$ cat src/rtl/mult_pkg.sv
// Shared encodings and sizing for the sequential multiplier controller.
package mult_pkg;
  localparam int MUL_ITERS = 32;
  localparam int CNT_W     = 5;

  typedef enum logic [2:0] {
    S_IDLE   = 3'd0,
    S_ABS_A  = 3'd1,
    S_ABS_B  = 3'd2,
    S_MUL    = 3'd3,
    S_NEG_LO = 3'd4,
    S_NEG_HI = 3'd5,
    S_DONE   = 3'd6
  } state_e;
endpackage

$ cat src/rtl/adder32.sv
// Plain 32-bit ripple-carry adder; carry-out is intentionally not exposed.
module adder32 (
  input  logic [31:0] a,
  input  logic [31:0] b,
  input  logic        cin,
  output logic [31:0] sum
);
  logic [31:0] w_c;

  assign w_c[0] = cin;

  for (genvar gi = 0; gi < 32; gi++) begin : g_bit
    assign sum[gi] = a[gi] ^ b[gi] ^ w_c[gi];
    if (gi < 31) begin : g_carry
      assign w_c[gi+1] = (a[gi] & b[gi]) | ((a[gi] ^ b[gi]) & w_c[gi]);
    end
  end
endmodule

$ cat src/rtl/mult_seq_ctrl.sv
// Multi-cycle MULT/MULTU: shift-add over one shared adder32, with optional
// sign handling (abs before, negate after) routed through the same adder.
module mult_seq_ctrl
  import mult_pkg::*;
#(
  parameter int SIGNED_EN = 1
) (
  input  logic        clk,
  input  logic        rst_n,
  input  logic        start,
  input  logic        is_signed,
  input  logic [31:0] op_a,
  input  logic [31:0] op_b,
  output logic        busy,
  output logic        done,
  output logic [31:0] hi,
  output logic [31:0] lo
);
  state_e             r_state, w_next;
  logic [CNT_W-1:0]   r_cnt;
  logic [31:0]        r_mcand, r_hi, r_lo;
  logic               r_neg, r_sgn, r_c_lo;

  logic               w_signed, w_accept, w_last;
  logic [31:0]        w_x, w_y, w_sum;
  logic               w_cin, w_carry;

  assign w_signed = (SIGNED_EN != 0) && is_signed;
  assign w_accept = ((r_state == S_IDLE) || (r_state == S_DONE)) && start;
  assign w_last   = (r_cnt == CNT_W'(MUL_ITERS - 1));

  always_ff @(posedge clk or negedge rst_n) begin
    if (!rst_n) r_state <= S_IDLE;
    else        r_state <= w_next;
  end

  always_comb begin
    w_next = r_state;
    case (r_state)
      S_IDLE, S_DONE: begin
        if (start) w_next = w_signed ? S_ABS_A : S_MUL;
        else       w_next = S_IDLE;
      end
      S_ABS_A:  w_next = S_ABS_B;
      S_ABS_B:  w_next = S_MUL;
      S_MUL:    if (w_last) w_next = r_sgn ? S_NEG_LO : S_DONE;
      S_NEG_LO: w_next = S_NEG_HI;
      S_NEG_HI: w_next = S_DONE;
      default:  w_next = S_IDLE;
    endcase
  end

  // Operand mux: abs/negate are ~x + 1 (or ~hi + borrow-carry from the low word).
  always_comb begin
    w_x   = r_hi;
    w_y   = 32'd0;
    w_cin = 1'b0;
    case (r_state)
      S_ABS_A:  begin w_x = ~r_mcand; w_cin = 1'b1;   end
      S_ABS_B:  begin w_x = ~r_lo;    w_cin = 1'b1;   end
      S_MUL:    begin w_x = r_hi; w_y = r_lo[0] ? r_mcand : 32'd0; end
      S_NEG_LO: begin w_x = ~r_lo;    w_cin = 1'b1;   end
      S_NEG_HI: begin w_x = ~r_hi;    w_cin = r_c_lo; end
      default:  ;
    endcase
  end

  adder32 u_add (
    .a   (w_x),
    .b   (w_y),
    .cin (w_cin),
    .sum (w_sum)
  );

  // Recover bit-32 carry from the operand MSBs and the sum MSB.
  assign w_carry = (w_x[31] & w_y[31]) | ((w_x[31] ^ w_y[31]) & ~w_sum[31]);

  always_ff @(posedge clk or negedge rst_n) begin
    if (!rst_n) begin
      r_cnt   <= '0;
      r_mcand <= '0;
      r_hi    <= '0;
      r_lo    <= '0;
      r_neg   <= 1'b0;
      r_sgn   <= 1'b0;
      r_c_lo  <= 1'b0;
    end else if (w_accept) begin
      r_mcand <= op_a;
      r_lo    <= op_b;
      r_hi    <= '0;
      r_cnt   <= '0;
      r_neg   <= w_signed & (op_a[31] ^ op_b[31]);
      r_sgn   <= w_signed;
      r_c_lo  <= 1'b0;
    end else begin
      case (r_state)
        S_ABS_A: if (r_mcand[31]) r_mcand <= w_sum;
        S_ABS_B: if (r_lo[31])    r_lo    <= w_sum;
        S_MUL: begin
          r_hi  <= {w_carry, w_sum[31:1]};
          r_lo  <= {w_sum[0], r_lo[31:1]};
          r_cnt <= r_cnt + 1'b1;
        end
        S_NEG_LO: begin
          if (r_neg) begin
            r_lo   <= w_sum;
            r_c_lo <= w_carry;
          end else begin
            r_c_lo <= 1'b0;
          end
        end
        S_NEG_HI: if (r_neg) r_hi <= w_sum;
        default: ;
      endcase
    end
  end

  assign busy = (r_state != S_IDLE) && (r_state != S_DONE);
  assign done = (r_state == S_DONE);
  assign hi   = r_hi;
  assign lo   = r_lo;
endmodule

$ cat config.mk
export PLATFORM = asap7
export DESIGN_NAME = mult_seq_ctrl
export DESIGN_NICKNAME = d
export VERILOG_FILES = /design/src/rtl/mult_pkg.sv /design/src/rtl/adder32.sv /design/src/rtl/mult_seq_ctrl.sv
export SDC_FILE = /design/constraint.sdc
export NUM_CORES = 1
export LEC_CHECK = 0
export BUFFER_PORTS_ARGS = -buffer_cell BUFx2_ASAP7_75t_R
export CAP_MARGIN = 25
export CELL_PAD_IN_SITES_DETAIL_PLACEMENT = 1
export CELL_PAD_IN_SITES_GLOBAL_PLACEMENT = 1
export CORE_ASPECT_RATIO = 1.1
export CORE_MARGIN = 1.2
export CORE_UTILIZATION = 47
export CORNER = BC
export DETAILED_ROUTE_END_ITERATION = 10
export GPL_TIMING_DRIVEN = 0
export PLACE_DENSITY = 0.79
export RECOVER_POWER = 50
export REMOVE_ABC_BUFFERS = 1
export SLEW_MARGIN = 5
export SYNTH_ARGS = -nofsm -noshare
export SYNTH_HDL_FRONTEND = slang
export SYNTH_HIERARCHICAL = 1
export SYNTH_MINIMUM_KEEP_SIZE = 0
export SYNTH_SLANG_ARGS = --single-unit
$ cat constraint.sdc
# times in ps, capacitances in fF
create_clock -name clk -period 1265 [get_ports clk]
set_input_delay 126.5 -clock clk [delete_from_list [all_inputs] [get_ports clk]]
set_output_delay 126.5 -clock clk [all_outputs]
set_load 2 [all_outputs]
# ---- Word-level counts from Yosys, hierarchy flattened
# Cells that the tools add are included.
dict set report word_totals {
  ff_bits 107
  in_bits 68
  output_inout_bits 66
  word_cells 230
}
dict set report op_classes {
  add_sub_neg 1
  n_eq_ne 12
  muxes 23
  n_bitwise 166
  reduce_logical 18
}
# cell count
set op_table {}
lappend op_table {{two-way mux 32 bit} 9}
lappend op_table {{case mux 32 bit (3 select lines)} 2}
lappend op_table {{inverter 32 bit} 3}
lappend op_table {{bitwise AND 1 bit} 65}
lappend op_table {{bitwise XOR 1 bit} 65}
lappend op_table {{case mux 32 bit (2 select lines)} 1}
lappend op_table {{bitwise OR 1 bit} 32}
lappend op_table {{case mux 3 bit (6 select lines)} 1}
lappend op_table {{inequality test 3 bit (second input constant)} 4}
lappend op_table {{two-way mux 5 bit} 2}
lappend op_table {{== test 3 bit (second input constant)} 3}
lappend op_table {{nonzero test 2 bit} 4}
lappend op_table {{== test 3 x 2 -> 1 bit (second input constant)} 2}
lappend op_table {{two-way mux 2 bit} 3}
lappend op_table {{AND reduction 2 bit} 3}
lappend op_table {{nonzero test 3 bit} 2}
lappend op_table {{adder 5 x 1 -> 5 bit (second input constant)} 1}
lappend op_table {{== test 5 bit (second input constant)} 1}
lappend op_table {{nonzero test 4 bit} 1}
lappend op_table {{OR reduction 2 bit} 2}
lappend op_table {{== test 3 x 1 -> 1 bit (second input constant)} 1}
lappend op_table {{zero test 3 bit} 1}
lappend op_table {{two-way mux 1 bit} 3}
lappend op_table {{two-way mux 3 bit} 1}
lappend op_table {{other kinds (7)} 8}

# ---- Depth between registers and ports, before layout
# Gate-level depths: netlist (run 1).
dict set report logic_depth {
  depth_word 73
  ltp_mapped 72
}

# ---- Hierarchy
# The synthesis (run 1) kept the hierarchy.
# module instances cells_each area_per_inst_um2 seq_area_each_um2
set by_module_without_submodules {}
lappend by_module_without_submodules {mult_seq_ctrl 1 935 122.632 40.562}
lappend by_module_without_submodules {adder32 1 94 9.346 0.000}

# ---- Worst setup path before layout (run 1)
# No wires, ideal clock.
dict set report synth_path {
  path_kind {reg-to-reg}
  startpoint {register r_state[2]}
  endpoint {register r_lo[30], in the netlist lo[30]}
  setup_time_ps 5.2
  t_arrival_ps 1142.9
  setup_slack_ps 116.8
  path_stages_with_launch 73
  path_cell_list {DFFASRHQNx1 > BUFx12f > BUFx12f > BUFx6f > BUFx3 > AND2x2 > AO21x1 > AO21x1 > AO21x1 > FAx1 > INVx1 > FAx1 > INVx1 > FAx1 > INVx1 > FAx1 > INVx1 > FAx1 > [... 37 more ...] > FAx1 > INVx1 > FAx1 > INVx1 > FAx1 > INVx1 > FAx1 > INVx1 > FAx1 > INVx1 > FAx1 > INVx1 > FAx1 > FAx1 > AND4x1 > AO221x1 > OA211x2 > AO21x2}
}
dict set report synth_between {
  elab_chain_cells 68
}
# item line
set synth_lines {}
lappend synth_lines {{start, declared} mult_seq_ctrl.sv:19} ;# state_e r_state, w_next;
lappend synth_lines {{start signal, assigned} mult_seq_ctrl.sv:34} ;# else r_state <= w_next;
lappend synth_lines {{== test 3 bit / == test 3 x 2 -> 1 bit (equally long branches)} mult_seq_ctrl.sv:58} ;# case (r_state)
lappend synth_lines {{OR reduction 2 bit (no line)} n/a}
lappend synth_lines {{case mux 32 bit (3 select lines) (*)} mult_seq_ctrl.sv:58}
lappend synth_lines {{via w_x[0]} mult_seq_ctrl.sv:25} ;# logic [31:0] w_x, w_y, w_sum;
lappend synth_lines {{bitwise XOR 1 bit} adder32.sv:15} ;# assign w_c[gi+1] = (a[gi] & b[gi]) | ((a[gi] ^ b[gi]) & w_c[gi]);
lappend synth_lines {{bitwise AND 1 bit} adder32.sv:15}
lappend synth_lines {{bitwise OR 1 bit (*)} adder32.sv:15}
lappend synth_lines {{bitwise AND 1 bit (*)} adder32.sv:15}
lappend synth_lines {{[... 54 more ...]} n/a}
lappend synth_lines {{bitwise OR 1 bit (*)} adder32.sv:15}
lappend synth_lines {{bitwise AND 1 bit (*)} adder32.sv:15}
lappend synth_lines {{bitwise OR 1 bit (*)} adder32.sv:15}
lappend synth_lines {{bitwise XOR 1 bit (*)} adder32.sv:13} ;# assign sum[gi] = a[gi] ^ b[gi] ^ w_c[gi];
lappend synth_lines {{via w_sum[30]} mult_seq_ctrl.sv:25}
lappend synth_lines {{two-way mux 32 bit (on tied branches)} {mult_seq_ctrl.sv:105, mult_seq_ctrl.sv:98}}
lappend synth_lines {{case mux 32 bit (3 select lines) (*)} mult_seq_ctrl.sv:96} ;# case (r_state)
lappend synth_lines {{two-way mux 32 bit (*)} mult_seq_ctrl.sv:87} ;# end else if (w_accept) begin
lappend synth_lines {{end signal, assigned} mult_seq_ctrl.sv:89} ;# r_lo <= op_b;
lappend synth_lines {{end signal, assigned} mult_seq_ctrl.sv:98} ;# S_ABS_B: if (r_lo[31]) r_lo <= w_sum;
lappend synth_lines {{end signal, assigned} mult_seq_ctrl.sv:106} ;# r_lo <= w_sum;
lappend synth_lines {{end, declared} mult_seq_ctrl.sv:21} ;# logic [31:0] r_mcand, r_hi, r_lo;
# Mark *: on every way through the listed nets, which the timed path passes. The rest lies on a longest branch. The select of a mux whose other input is x is not followed.
# A chain may end at the register's enable or synchronous reset.

# ---- Worst setup path in the final report (run 1)
dict set report layout_path {
  startpoint {register r_state[1]}
  endpoint {register r_lo[30], in the netlist lo[30]}
}
# Same word-level chain as after synthesis.

==> results of run 1 <==
per-layer routing:
metal  routed length (µm)  up-vias  GRT usage, %
M7                      0        -             0
M6                      4        0             0
M5                     79        2          2.15
M4                    411       93          2.48
M3                   1870      825          24.9
M2                   1320     6337          28.3
M1                      -     3839             -
kinds of logic after synthesis:
group,count (synthesis),share of synthesized area [%]
AND/OR/NAND/NOR,224,15.2
other,1,0.0331
AO/OA/AOI/OAI,426,37.3
XOR/XNOR,7,0.884
buffers and inverters,232,11.0
flip-flops,107,30.7
adder cells (fa/ha/maj),32,4.89
stage by stage:
stage	area, µm²	hold WS, ps	TNS, ps	total power, mW	util (%)
floorplan	128	37.8	-3785	1.09	-
global placement	141	39.0	-11538	1.25	51.4
detailed placement	147	39.8	-437	1.24	53.3
CTS	149	40.2	0	1.32	54.1
global route	151	41.4	-8.10	1.38	54.8
finish	151	40.5	0	1.33	54.8
layout by cell type (no fill, tap or decap), drive strengths merged, types with 4 or more instances in the layout:
master	instances
BUF	191
AO21	145
INV	138
DFFASRHQN	107
TIEHI	107
AO22	71
NOR2	70
OA21	68
AO221	64
AND2	63
NAND2	40
OA211	37
OAI22	31
FA	31
AND3	31
OR3	8
OR2	7
OAI21	4
XOR2	4
timing repair:
action | in CTS | in global routing
setup buffers | 4 | 19
endpoints found under the setup margin | 11 | 8
gates resized for setup | 2 | 18
cloned | 0 | 2
pin swaps | 1 | 5
endpoints found under the hold margin | 0 | 0
hold buffers | 0 | 0
worst max-delay path, delay by kind of cell, from the launching register on:
family,cells,cell delay [ps]
compound gates,5,82
fa+ha+maj,31,567
buf+inv,33,441
flops,1,48
simple gates,2,42
final timing paths:
kind                       cells past startpoint                endpoint                   start
min in group asynchronous                      1      lo[16]$_DFFE_PN0P_                   rst_n
min                                            1       r_sgn$_DFFE_PN0P_       r_sgn$_DFFE_PN0P_
max reg2reg                                   71      lo[30]$_DFFE_PN0P_  r_state[1]$_DFFE_PN0P_
max                                           71      lo[30]$_DFFE_PN0P_  r_state[1]$_DFFE_PN0P_
min reg2reg                                    1       r_sgn$_DFFE_PN0P_       r_sgn$_DFFE_PN0P_
max in group asynchronous                      2  r_mcand[2]$_DFFE_PN0P_                   rst_n
layout make-up:
type / count / area [µm²]
well taps: 128 / 3.73
repair inverters: 1 / 0.117
flip-flops and latches: 107 / 40.6
repair buffers: 178 / 16.9
multi-input cells: 690 / 77.0
clock inverters: 3 / 0.262
clock buffers: 13 / 1.37
tie cells: 107 / 4.68
inverters: 134 / 6.11
fillers: 2062 / 125
sequential cells by signal, indices dropped and copies added, names as in the netlist:
signal   cells
r_c_lo       1
r_state      3
r_mcand     32
r_sgn        1
r_cnt        5
hi          32
r_neg        1
lo          32
report_power, final:
part	leakage, nW	switching (mW)	internal [mW]
sequential	12.2	0.0648	0.217
combinational	70.2	0.478	0.499
clock	1.24	0.0459	0.0271
==> summary.md, run 1 <==
| Metric | Value |
|---|---|
| Status | finished clean |
| Fin cells | 1,361 |
| Synth Warn # | 33 |
| Fin. Hold Viols | 0 |
| Dpl cells | 1,320 |
| Root Driver | BUFx4 |
| Yosys top cell area share | 30.7% |
| Syn avg cell area | 0.128 µm² |
| Worst-skew pair later-pin latency | 52 ps |
| CTS Buffer Depth | 2 |
| Peak supply drop | 2670 µV |
| Cell repeated most along the worst path | FAx1 |
| Post-route ant nets | 0 |
| Worst Tran Pin Value | 241 ps |
| Pre-antenna DRT Iters | 4 |
| F_max | 0.821 GHz |
| CTS tree | built |
| Worst Setup End Kind | flip-flop |
| Power per cell area | 8830 mW/mm² |
| Starting density of the core | 47.9% |
| Core Region | 275 µm² |
| Layout area overhead | 14.2% |
| Die Height | 20.0 µm |
| Fin crit share | 96.3% |
| Post-Synthesis Cell Area | 132 µm² |
| Worst stage delay on the critical path | 48 ps |
| Sequential fraction of the synthesis area | 30.7% |
| Drt initial violations | 351 |
| Period minus WS final | 1218 ps |
| Synthesized instance count | 1,029 |
| Row count | 64 |
| Top FF cell, synth | DFFASRHQNx1 |
| Gr usage total | 11.9% |
| DR vias | 11,100 |
| Yosys top cell by area | DFFASRHQNx1 |
| Slowest CP cell | DFFASRHQNx1 |
| Placer congestion estimate | 0.542 |
| Critical Path AT | 1260 ps |
| RSZ-0062 raised after global routing | yes |
| Most frequent cell after synthesis | AO21x1 |
| Slew Viols, Final | 0 |
| Die width | 18.4 µm |
| Port-buffer cells | 133 |
| CP required | 1307 ps |
| Worst-path clk slew | 23 ps |
| Critical Path Fanout Max | 34 |
| Top cells by count, synth | 144 x AO21x1, 132 x INVx1, 107 x DFFASRHQNx1 |
| CTS Buf Count | 9 |
| Worst hold path class | flip-flop to flip-flop |
| ANT cells | 0 |
| Clk sinks | 107 |
| Worst Skew | 4.52 ps |
| Drt via density | 8.15 |
| Final #Nets | 1,327 |
| Max cap viols | 0 |
| # setup viols final | 0 |
| R2r setup slk | 47 ps |
| Sum of net half-perimeters after detailed placement | 2370 µm |
| Wire per inst | 2.71 µm |
| Unique masters post-synth | 42 |
| Setup crit start kind | flip-flop |
| Ratio of cells with drive above 1 in the final layout | 35.4% |
| CTS H-tree depth | 3 |
| Drt drc | 0 |
| Leak | 83.6 nW |
| Top cells by area, synth | DFFASRHQNx1 31%, AO21x1 9.5%, AO221x1 7.1% |
| First-pass GRT wire length | 5670 µm |
| # IOs | 134 |
| Flops & latches, synth | 107 |
| Total grt overflow | 0 |
| Vias in the first global route | 10,400 |
| Dpl ws | -98.3 ps |
| Final worst slack | 47.0 ps |
| Largest net degree at the start of global routing | 73 |
| Die footprint | 367 µm² |
| Worst Setup Path Type | flip-flop to flip-flop |
| Post-Route WL | 3690 µm |
| Worst slew margin | 24.6% |
| Synth async-reset ratio | 100% |
No activity file was read; power rests on OpenSTA's default activity.
==> run 2, diff against run 1 <==
--- a/config.mk
+++ b/config.mk
@@ -5,6 +5,7 @@
 export SDC_FILE = /design/constraint.sdc
 export NUM_CORES = 1
 export LEC_CHECK = 0
+export ABC_CLOCK_PERIOD_IN_PS = 1265
 export BUFFER_PORTS_ARGS = -buffer_cell BUFx2_ASAP7_75t_R
 export CAP_MARGIN = 25
 export CELL_PAD_IN_SITES_DETAIL_PLACEMENT = 1
@@ -16,7 +17,6 @@
 export DETAILED_ROUTE_END_ITERATION = 10
 export GPL_TIMING_DRIVEN = 0
 export PLACE_DENSITY = 0.79
-export RECOVER_POWER = 50
 export REMOVE_ABC_BUFFERS = 1
 export SLEW_MARGIN = 5
 export SYNTH_ARGS = -nofsm -noshare
@@ -24,3 +24,4 @@
 export SYNTH_HIERARCHICAL = 1
 export SYNTH_MINIMUM_KEEP_SIZE = 0
 export SYNTH_SLANG_ARGS = --single-unit
+export TNS_END_PERCENT = 30
==> summary.md, run 2 (synthesized netlist as in run 1, its figures left out) <==
| Metric | Value |
|---|---|
| Status | finished clean |
| Reg2reg end | lo[30]$_DFFE_PN0P_ |
| Cell repeated most along the worst path | FAx1 |
| Worst Setup Path Type | flip-flop to flip-flop |
| Critical Path Fanout Max | 19 |
| Slew Viols, Final | 0 |
| Worst Setup End Kind | flip-flop |
| Worst-skew pair later-pin latency | 52 ps |
| Die width | 18.4 µm |
| Worst Tran Pin Value | 213 ps |
| Power per cell area | 8800 mW/mm² |
| Final Util | 54.9% |
| Worst slew margin | 33.6% |
| Layout area overhead | 14.6% |
| Worst Hold End | r_sgn$_DFFE_PN0P_ |
| Worst-path clk slew | 23 ps |
| Finished layout cell area | 151 µm² |
| CP delay by family, top | adder cells |
| Final #Nets | 1,327 |
| Root Driver | BUFx4 |
| Drt via density | 8.14 |
| # IOs | 134 |
| Final worst slack | 51.1 ps |
| Most frequent cells in the layout | 144 x AO21x1, 135 x BUFx2, 131 x INVx1 |
| CTS H-tree depth | 3 |
| Total grt overflow | 0 |
| Drt initial violations | 345 |
| Critical Path AT | 1256 ps |
| DP Area | 147 µm² |
| Starting density of the core | 47.9% |
| Hold Crit Depth | 1 |
| CTS Buffer Depth | 2 |
| Peak supply drop | 2660 µV |
| Vias in the first global route | 10,400 |
| R2r setup slk | 51 ps |
| Critical path depth in cells | 73 |
| Row count | 64 |
| Core Region | 275 µm² |
| Post-Route WL | 3680 µm |
| Pre-antenna DRT Iters | 4 |
| CTS tree | built |
| Worst hold path class | flip-flop to flip-flop |
| Post-route ant nets | 0 |
| Port-buffer cells | 133 |
| Ratio of cells with drive above 1 in the final layout | 35.4% |
| Max cap viols | 0 |
| Die Height | 20.0 µm |
| Hold bufs inserted after CTS | 0 |
| F_max | 0.824 GHz |
| Fin. Hold Viols | 0 |
| CP Buf/Inv Count | 33 |
| DR vias | 11,100 |
| # setup viols final | 0 |
| Slowest CP cell | DFFASRHQNx1 |
| Worst stage delay on the critical path | 49 ps |
| Most common cell after layout, fill and taps aside | AO21x1 |
| Wire per inst | 2.70 µm |
| Sum of net half-perimeters after detailed placement | 2370 µm |
| Die footprint | 367 µm² |
| Dpl ws | -98.3 ps |
| First-pass GRT wire length | 5670 µm |
| Fin crit share | 96.0% |
| Leak | 84.2 nW |
| Worst Hold Slack | 40.5 ps |
| Setup crit start kind | flip-flop |
| Gr usage total | 11.9% |
| RSZ-0062 raised after global routing | yes |
| Drt drc | 0 |
| CTS Buf Count | 9 |
| Fillers | 2,060 |
| CP required | 1307 ps |
| Setup tns final | 0 ps |
| Worst Skew | 4.51 ps |
| Hold path start | r_sgn$_DFFE_PN0P_ |
| Clk sinks | 107 |
| ANT cells | 0 |
| Placer congestion estimate | 0.542 |
| Period minus WS final | 1214 ps |
| Largest net degree at the start of global routing | 73 |
| Worst R2R Start | r_state[2]$_DFFE_PN0P_ |
| Reg2Reg Depth | 73 |
run 2: repair_timing:
item / in CTS / in global routing
gates cloned: 0 / 2
endpoints found under the setup margin: 11 / 8
resized for setup: 2 / 18
setup buffers: 4 / 19
pin swaps: 1 / 5
hold endpoints to repair: 0 / 0
run 2: metrics by stage:
step	std cells	power, mW
after detailed placement	1320	1.24
after CTS	1340	1.32
after global placement	1298	1.25
after floorplan	1037	1.09
final	1361	1.33
after global routing	1361	1.38
run 2: routing by layer:
metal,GRT usage [%],wire length [µm]
M7,0,0
M6,0,0
M5,2.15,83
M4,2.48,406
M3,24.9,1860
M2,28.3,1330
run 2: worst register-to-register path, delay by kind of cell (launching register included):
kind	cells	stage delay [ps]
AO/OA/AOI/OAI	7	110
AND/OR/NAND/NOR	2	42
flip-flops	1	49
buffers and inverters	33	432
adder cells (fa/ha/maj)	31	572
run 2: how the worst max path moves through the flow:
stage / startpoint / slack (ps) / end
after floorplan: r_state[2]$_DFFE_PN0P_ / -269 / lo[30]$_DFFE_PN0P_
after global placement: r_state[2]$_DFFE_PN0P_ / -505 / lo[30]$_DFFE_PN0P_
after detailed placement: r_state[2]$_DFFE_PN0P_ / -98 / lo[30]$_DFFE_PN0P_
after CTS: r_state[2]$_DFFE_PN0P_ / 6 / lo[30]$_DFFE_PN0P_
after global routing: r_state[1]$_DFFE_PN0P_ / -8 / lo[30]$_DFFE_PN0P_
final: r_state[2]$_DFFE_PN0P_ / 51 / lo[30]$_DFFE_PN0P_
run 2: area by class of cell:
class / instances / area [µm²] / area share (%)
clock buffer: 13 / 1.37 / 0.906
clock inverter: 3 / 0.262 / 0.174
inverter: 134 / 6.11 / 4.04
multi-input combinational: 690 / 77.0 / 50.9
sequential: 107 / 40.6 / 26.8
tap: 128 / 3.73 / 2.47
tie: 107 / 4.68 / 3.09
timing repair buffer: 178 / 17.4 / 11.5
timing repair inverter: 1 / 0.117 / 0.0771
run 2: power breakdown:
group	leakage (nW)	switching (mW)	internal, mW
combinational	70.8	0.477	0.500
sequential	12.2	0.0648	0.217
clock	1.24	0.0459	0.0271
total	84.2	0.588	0.743
==> run 3, diff against run 2 <==
--- a/config.mk
+++ b/config.mk
@@ -5,7 +5,7 @@
 export SDC_FILE = /design/constraint.sdc
 export NUM_CORES = 1
 export LEC_CHECK = 0
-export ABC_CLOCK_PERIOD_IN_PS = 1265
+export ABC_CLOCK_PERIOD_IN_PS = 1188
 export BUFFER_PORTS_ARGS = -buffer_cell BUFx2_ASAP7_75t_R
 export CAP_MARGIN = 25
 export CELL_PAD_IN_SITES_DETAIL_PLACEMENT = 1
==> constraint.sdc (replaced) <==
# times in ps, capacitances in fF
create_clock -name clk -period 1188 [get_ports clk]
set_input_delay 118.8 -clock clk [delete_from_list [all_inputs] [get_ports clk]]
set_output_delay 118.8 -clock clk [all_outputs]
set_load 2 [all_outputs]
==> summary.md, run 3 (synthesized netlist as in run 1, its figures left out) <==
| Metric | Value |
|---|---|
| Fin. Hold Viols | 0 |
| CTS H-tree depth | 3 |
| Worst-skew pair later-pin latency | 52 ps |
| CP required | 1239 ps |
| Critical Path Fanout Max | 6 |
| First-pass GRT wire length | 5760 µm |
| Setup tns final | 0 ps |
| Status | finished clean |
| CTS Buffer Depth | 2 |
| R2r setup slk | 0.9 ps |
| DR vias | 11,200 |
| Clk sinks | 107 |
| Leak | 83.9 nW |
| Drt initial violations | 367 |
| Sum of net half-perimeters after detailed placement | 2370 µm |
| Tot Pwr | 1.43 mW |
| Vias in the first global route | 10,600 |
| Gr usage total | 12.2% |
| CTS tree | built |
| Slew Viols, Final | 0 |
| Worst Hold End | r_sgn$_DFFE_PN0P_ |
| Peak supply drop | 2550 µV |
| Placer congestion estimate | 0.542 |
| Drt via density | 8.17 |
| Critical Path AT | 1238 ps |
| Period minus WS final | 1187 ps |
| Worst Setup Path Type | flip-flop to flip-flop |
| Row count | 64 |
| Worst hold path class | flip-flop to flip-flop |
| Reg2reg end | lo[30]$_DFFE_PN0P_ |
| Core Region | 275 µm² |
| Cell repeated most along the worst path | FAx1 |
| Worst-path clk slew | 23 ps |
| F_max | 0.842 GHz |
| Worst R2R Start | r_state[2]$_DFFE_PN0P_ |
| Port-buffer cells | 133 |
| Die footprint | 367 µm² |
| Starting density of the core | 47.9% |
| ANT cells | 0 |
| Fillers | 2,065 |
| Worst slew margin | 34.8% |
| # setup viols final | 0 |
| RSZ-0062 raised after global routing | yes |
| Drt drc | 0 |
| Worst Hold Slack | 40.8 ps |
| Worst Skew | 4.78 ps |
| Final #Nets | 1,331 |
| Fin crit share | 99.9% |
| Wire per inst | 2.74 µm |
| Worst stage delay on the critical path | 53 ps |
| Post-Route WL | 3740 µm |
| Max cap viols | 0 |
| CP Buf/Inv Count | 32 |
| Total grt overflow | 0 |
| Most frequent cells in the layout | 144 x AO21x1, 135 x BUFx2, 130 x INVx1 |
| Die Height | 20.0 µm |
| Hold path start | r_sgn$_DFFE_PN0P_ |
| Worst Setup End Kind | flip-flop |
| Hold Crit Depth | 1 |
| Most common cell after layout, fill and taps aside | AO21x1 |
| Largest net degree at the start of global routing | 73 |
| CP delay by family, top | adder cells |
| Layout area overhead | 14.9% |
| # IOs | 134 |
| Worst Tran Pin Value | 208 ps |
| Slowest CP cell | DFFASRHQNx1 |
| Setup crit start kind | flip-flop |
| Power per cell area | 9400 mW/mm² |
| Reg2Reg Depth | 72 |
| Die width | 18.4 µm |
| CTS Buf Count | 9 |
| Root Driver | BUFx4 |
| Post-route ant nets | 0 |
| Pre-antenna DRT Iters | 4 |
| Ratio of cells with drive above 1 in the final layout | 35.8% |
-- run 3: cell types whose count changed in the layout (fill, tap and decap cells not counted), sizes merged --
cell,delta
CKINVDC,+1
BUF,+4
INV,-1
-- run 3: worst max path at each step --
stage | to | cells past startpoint | start | slack, ps
6_report | lo[30]$_DFFE_PN0P_ | 72 | r_state[2]$_DFFE_PN0P_ | 0.9
5_1_grt | lo[30]$_DFFE_PN0P_ | 72 | r_state[2]$_DFFE_PN0P_ | -52
4_1_cts | lo[30]$_DFFE_PN0P_ | 73 | r_state[2]$_DFFE_PN0P_ | -15
3_5_place_dp | lo[30]$_DFFE_PN0P_ | 70 | r_state[2]$_DFFE_PN0P_ | -175
3_3_place_gp | lo[30]$_DFFE_PN0P_ | 67 | r_state[2]$_DFFE_PN0P_ | -582
2_1_floorplan | lo[30]$_DFFE_PN0P_ | 67 | r_state[2]$_DFFE_PN0P_ | -346
-- run 3: what timing repair did --
| item | CTS | global route |
|---|---|---|
| hold buffers | 0 | 0 |
| cloned | 3 | 1 |
| setup buffers | 18 | 9 |
| pin swaps | 5 | 8 |
| setup endpoints to repair | 17 | 11 |
| gates resized for setup | 24 | 7 |
-- run 3: report_power, final --
| part | switching [mW] | internal (mW) | leakage, nW |
|---|---|---|---|
| registers | 0.0698 | 0.231 | 12.2 |
| logic | 0.511 | 0.537 | 70.4 |
| clock network | 0.0488 | 0.0289 | 1.24 |
| total | 0.630 | 0.796 | 83.9 |
-- run 3: per-stage QoR --
step / worst slack (ps) / instances / util, % / instance area, µm²
finish: 0.934 / 1365 / 55.1 / 152
global route: -52.0 / 1365 / 55.1 / 152
CTS: -15.4 / 1356 / 54.7 / 151
detailed placement: -175 / 1320 / 53.3 / 147
global placement: -582 / 1298 / 51.4 / 141
floorplan: -346 / 1037 / - / 128
-- run 3: cell type report --
class	count	area [µm²]	area share, %
tie	107	4.68	3.09
multi-input combinational	690	77.1	50.8
clock buffer	13	1.37	0.904
timing repair inverter	1	0.117	0.0769
inverter	134	6.40	4.22
tap	128	3.73	2.46
timing repair buffer	182	17.5	11.5
clock inverter	3	0.262	0.173
sequential	107	40.6	26.7
-- run 3: per-layer routing --
layer  vias up  share of wire, %  wire [µm]  track usage (%)
M7           -                 0          0                0
M6           0              0.11          4                0
M5           2               2.1         78             2.06
M4          91                11        425             2.59
M3         863                51       1900             25.6
M2        6346                36       1340             28.6
M1        3849                 -          -                -
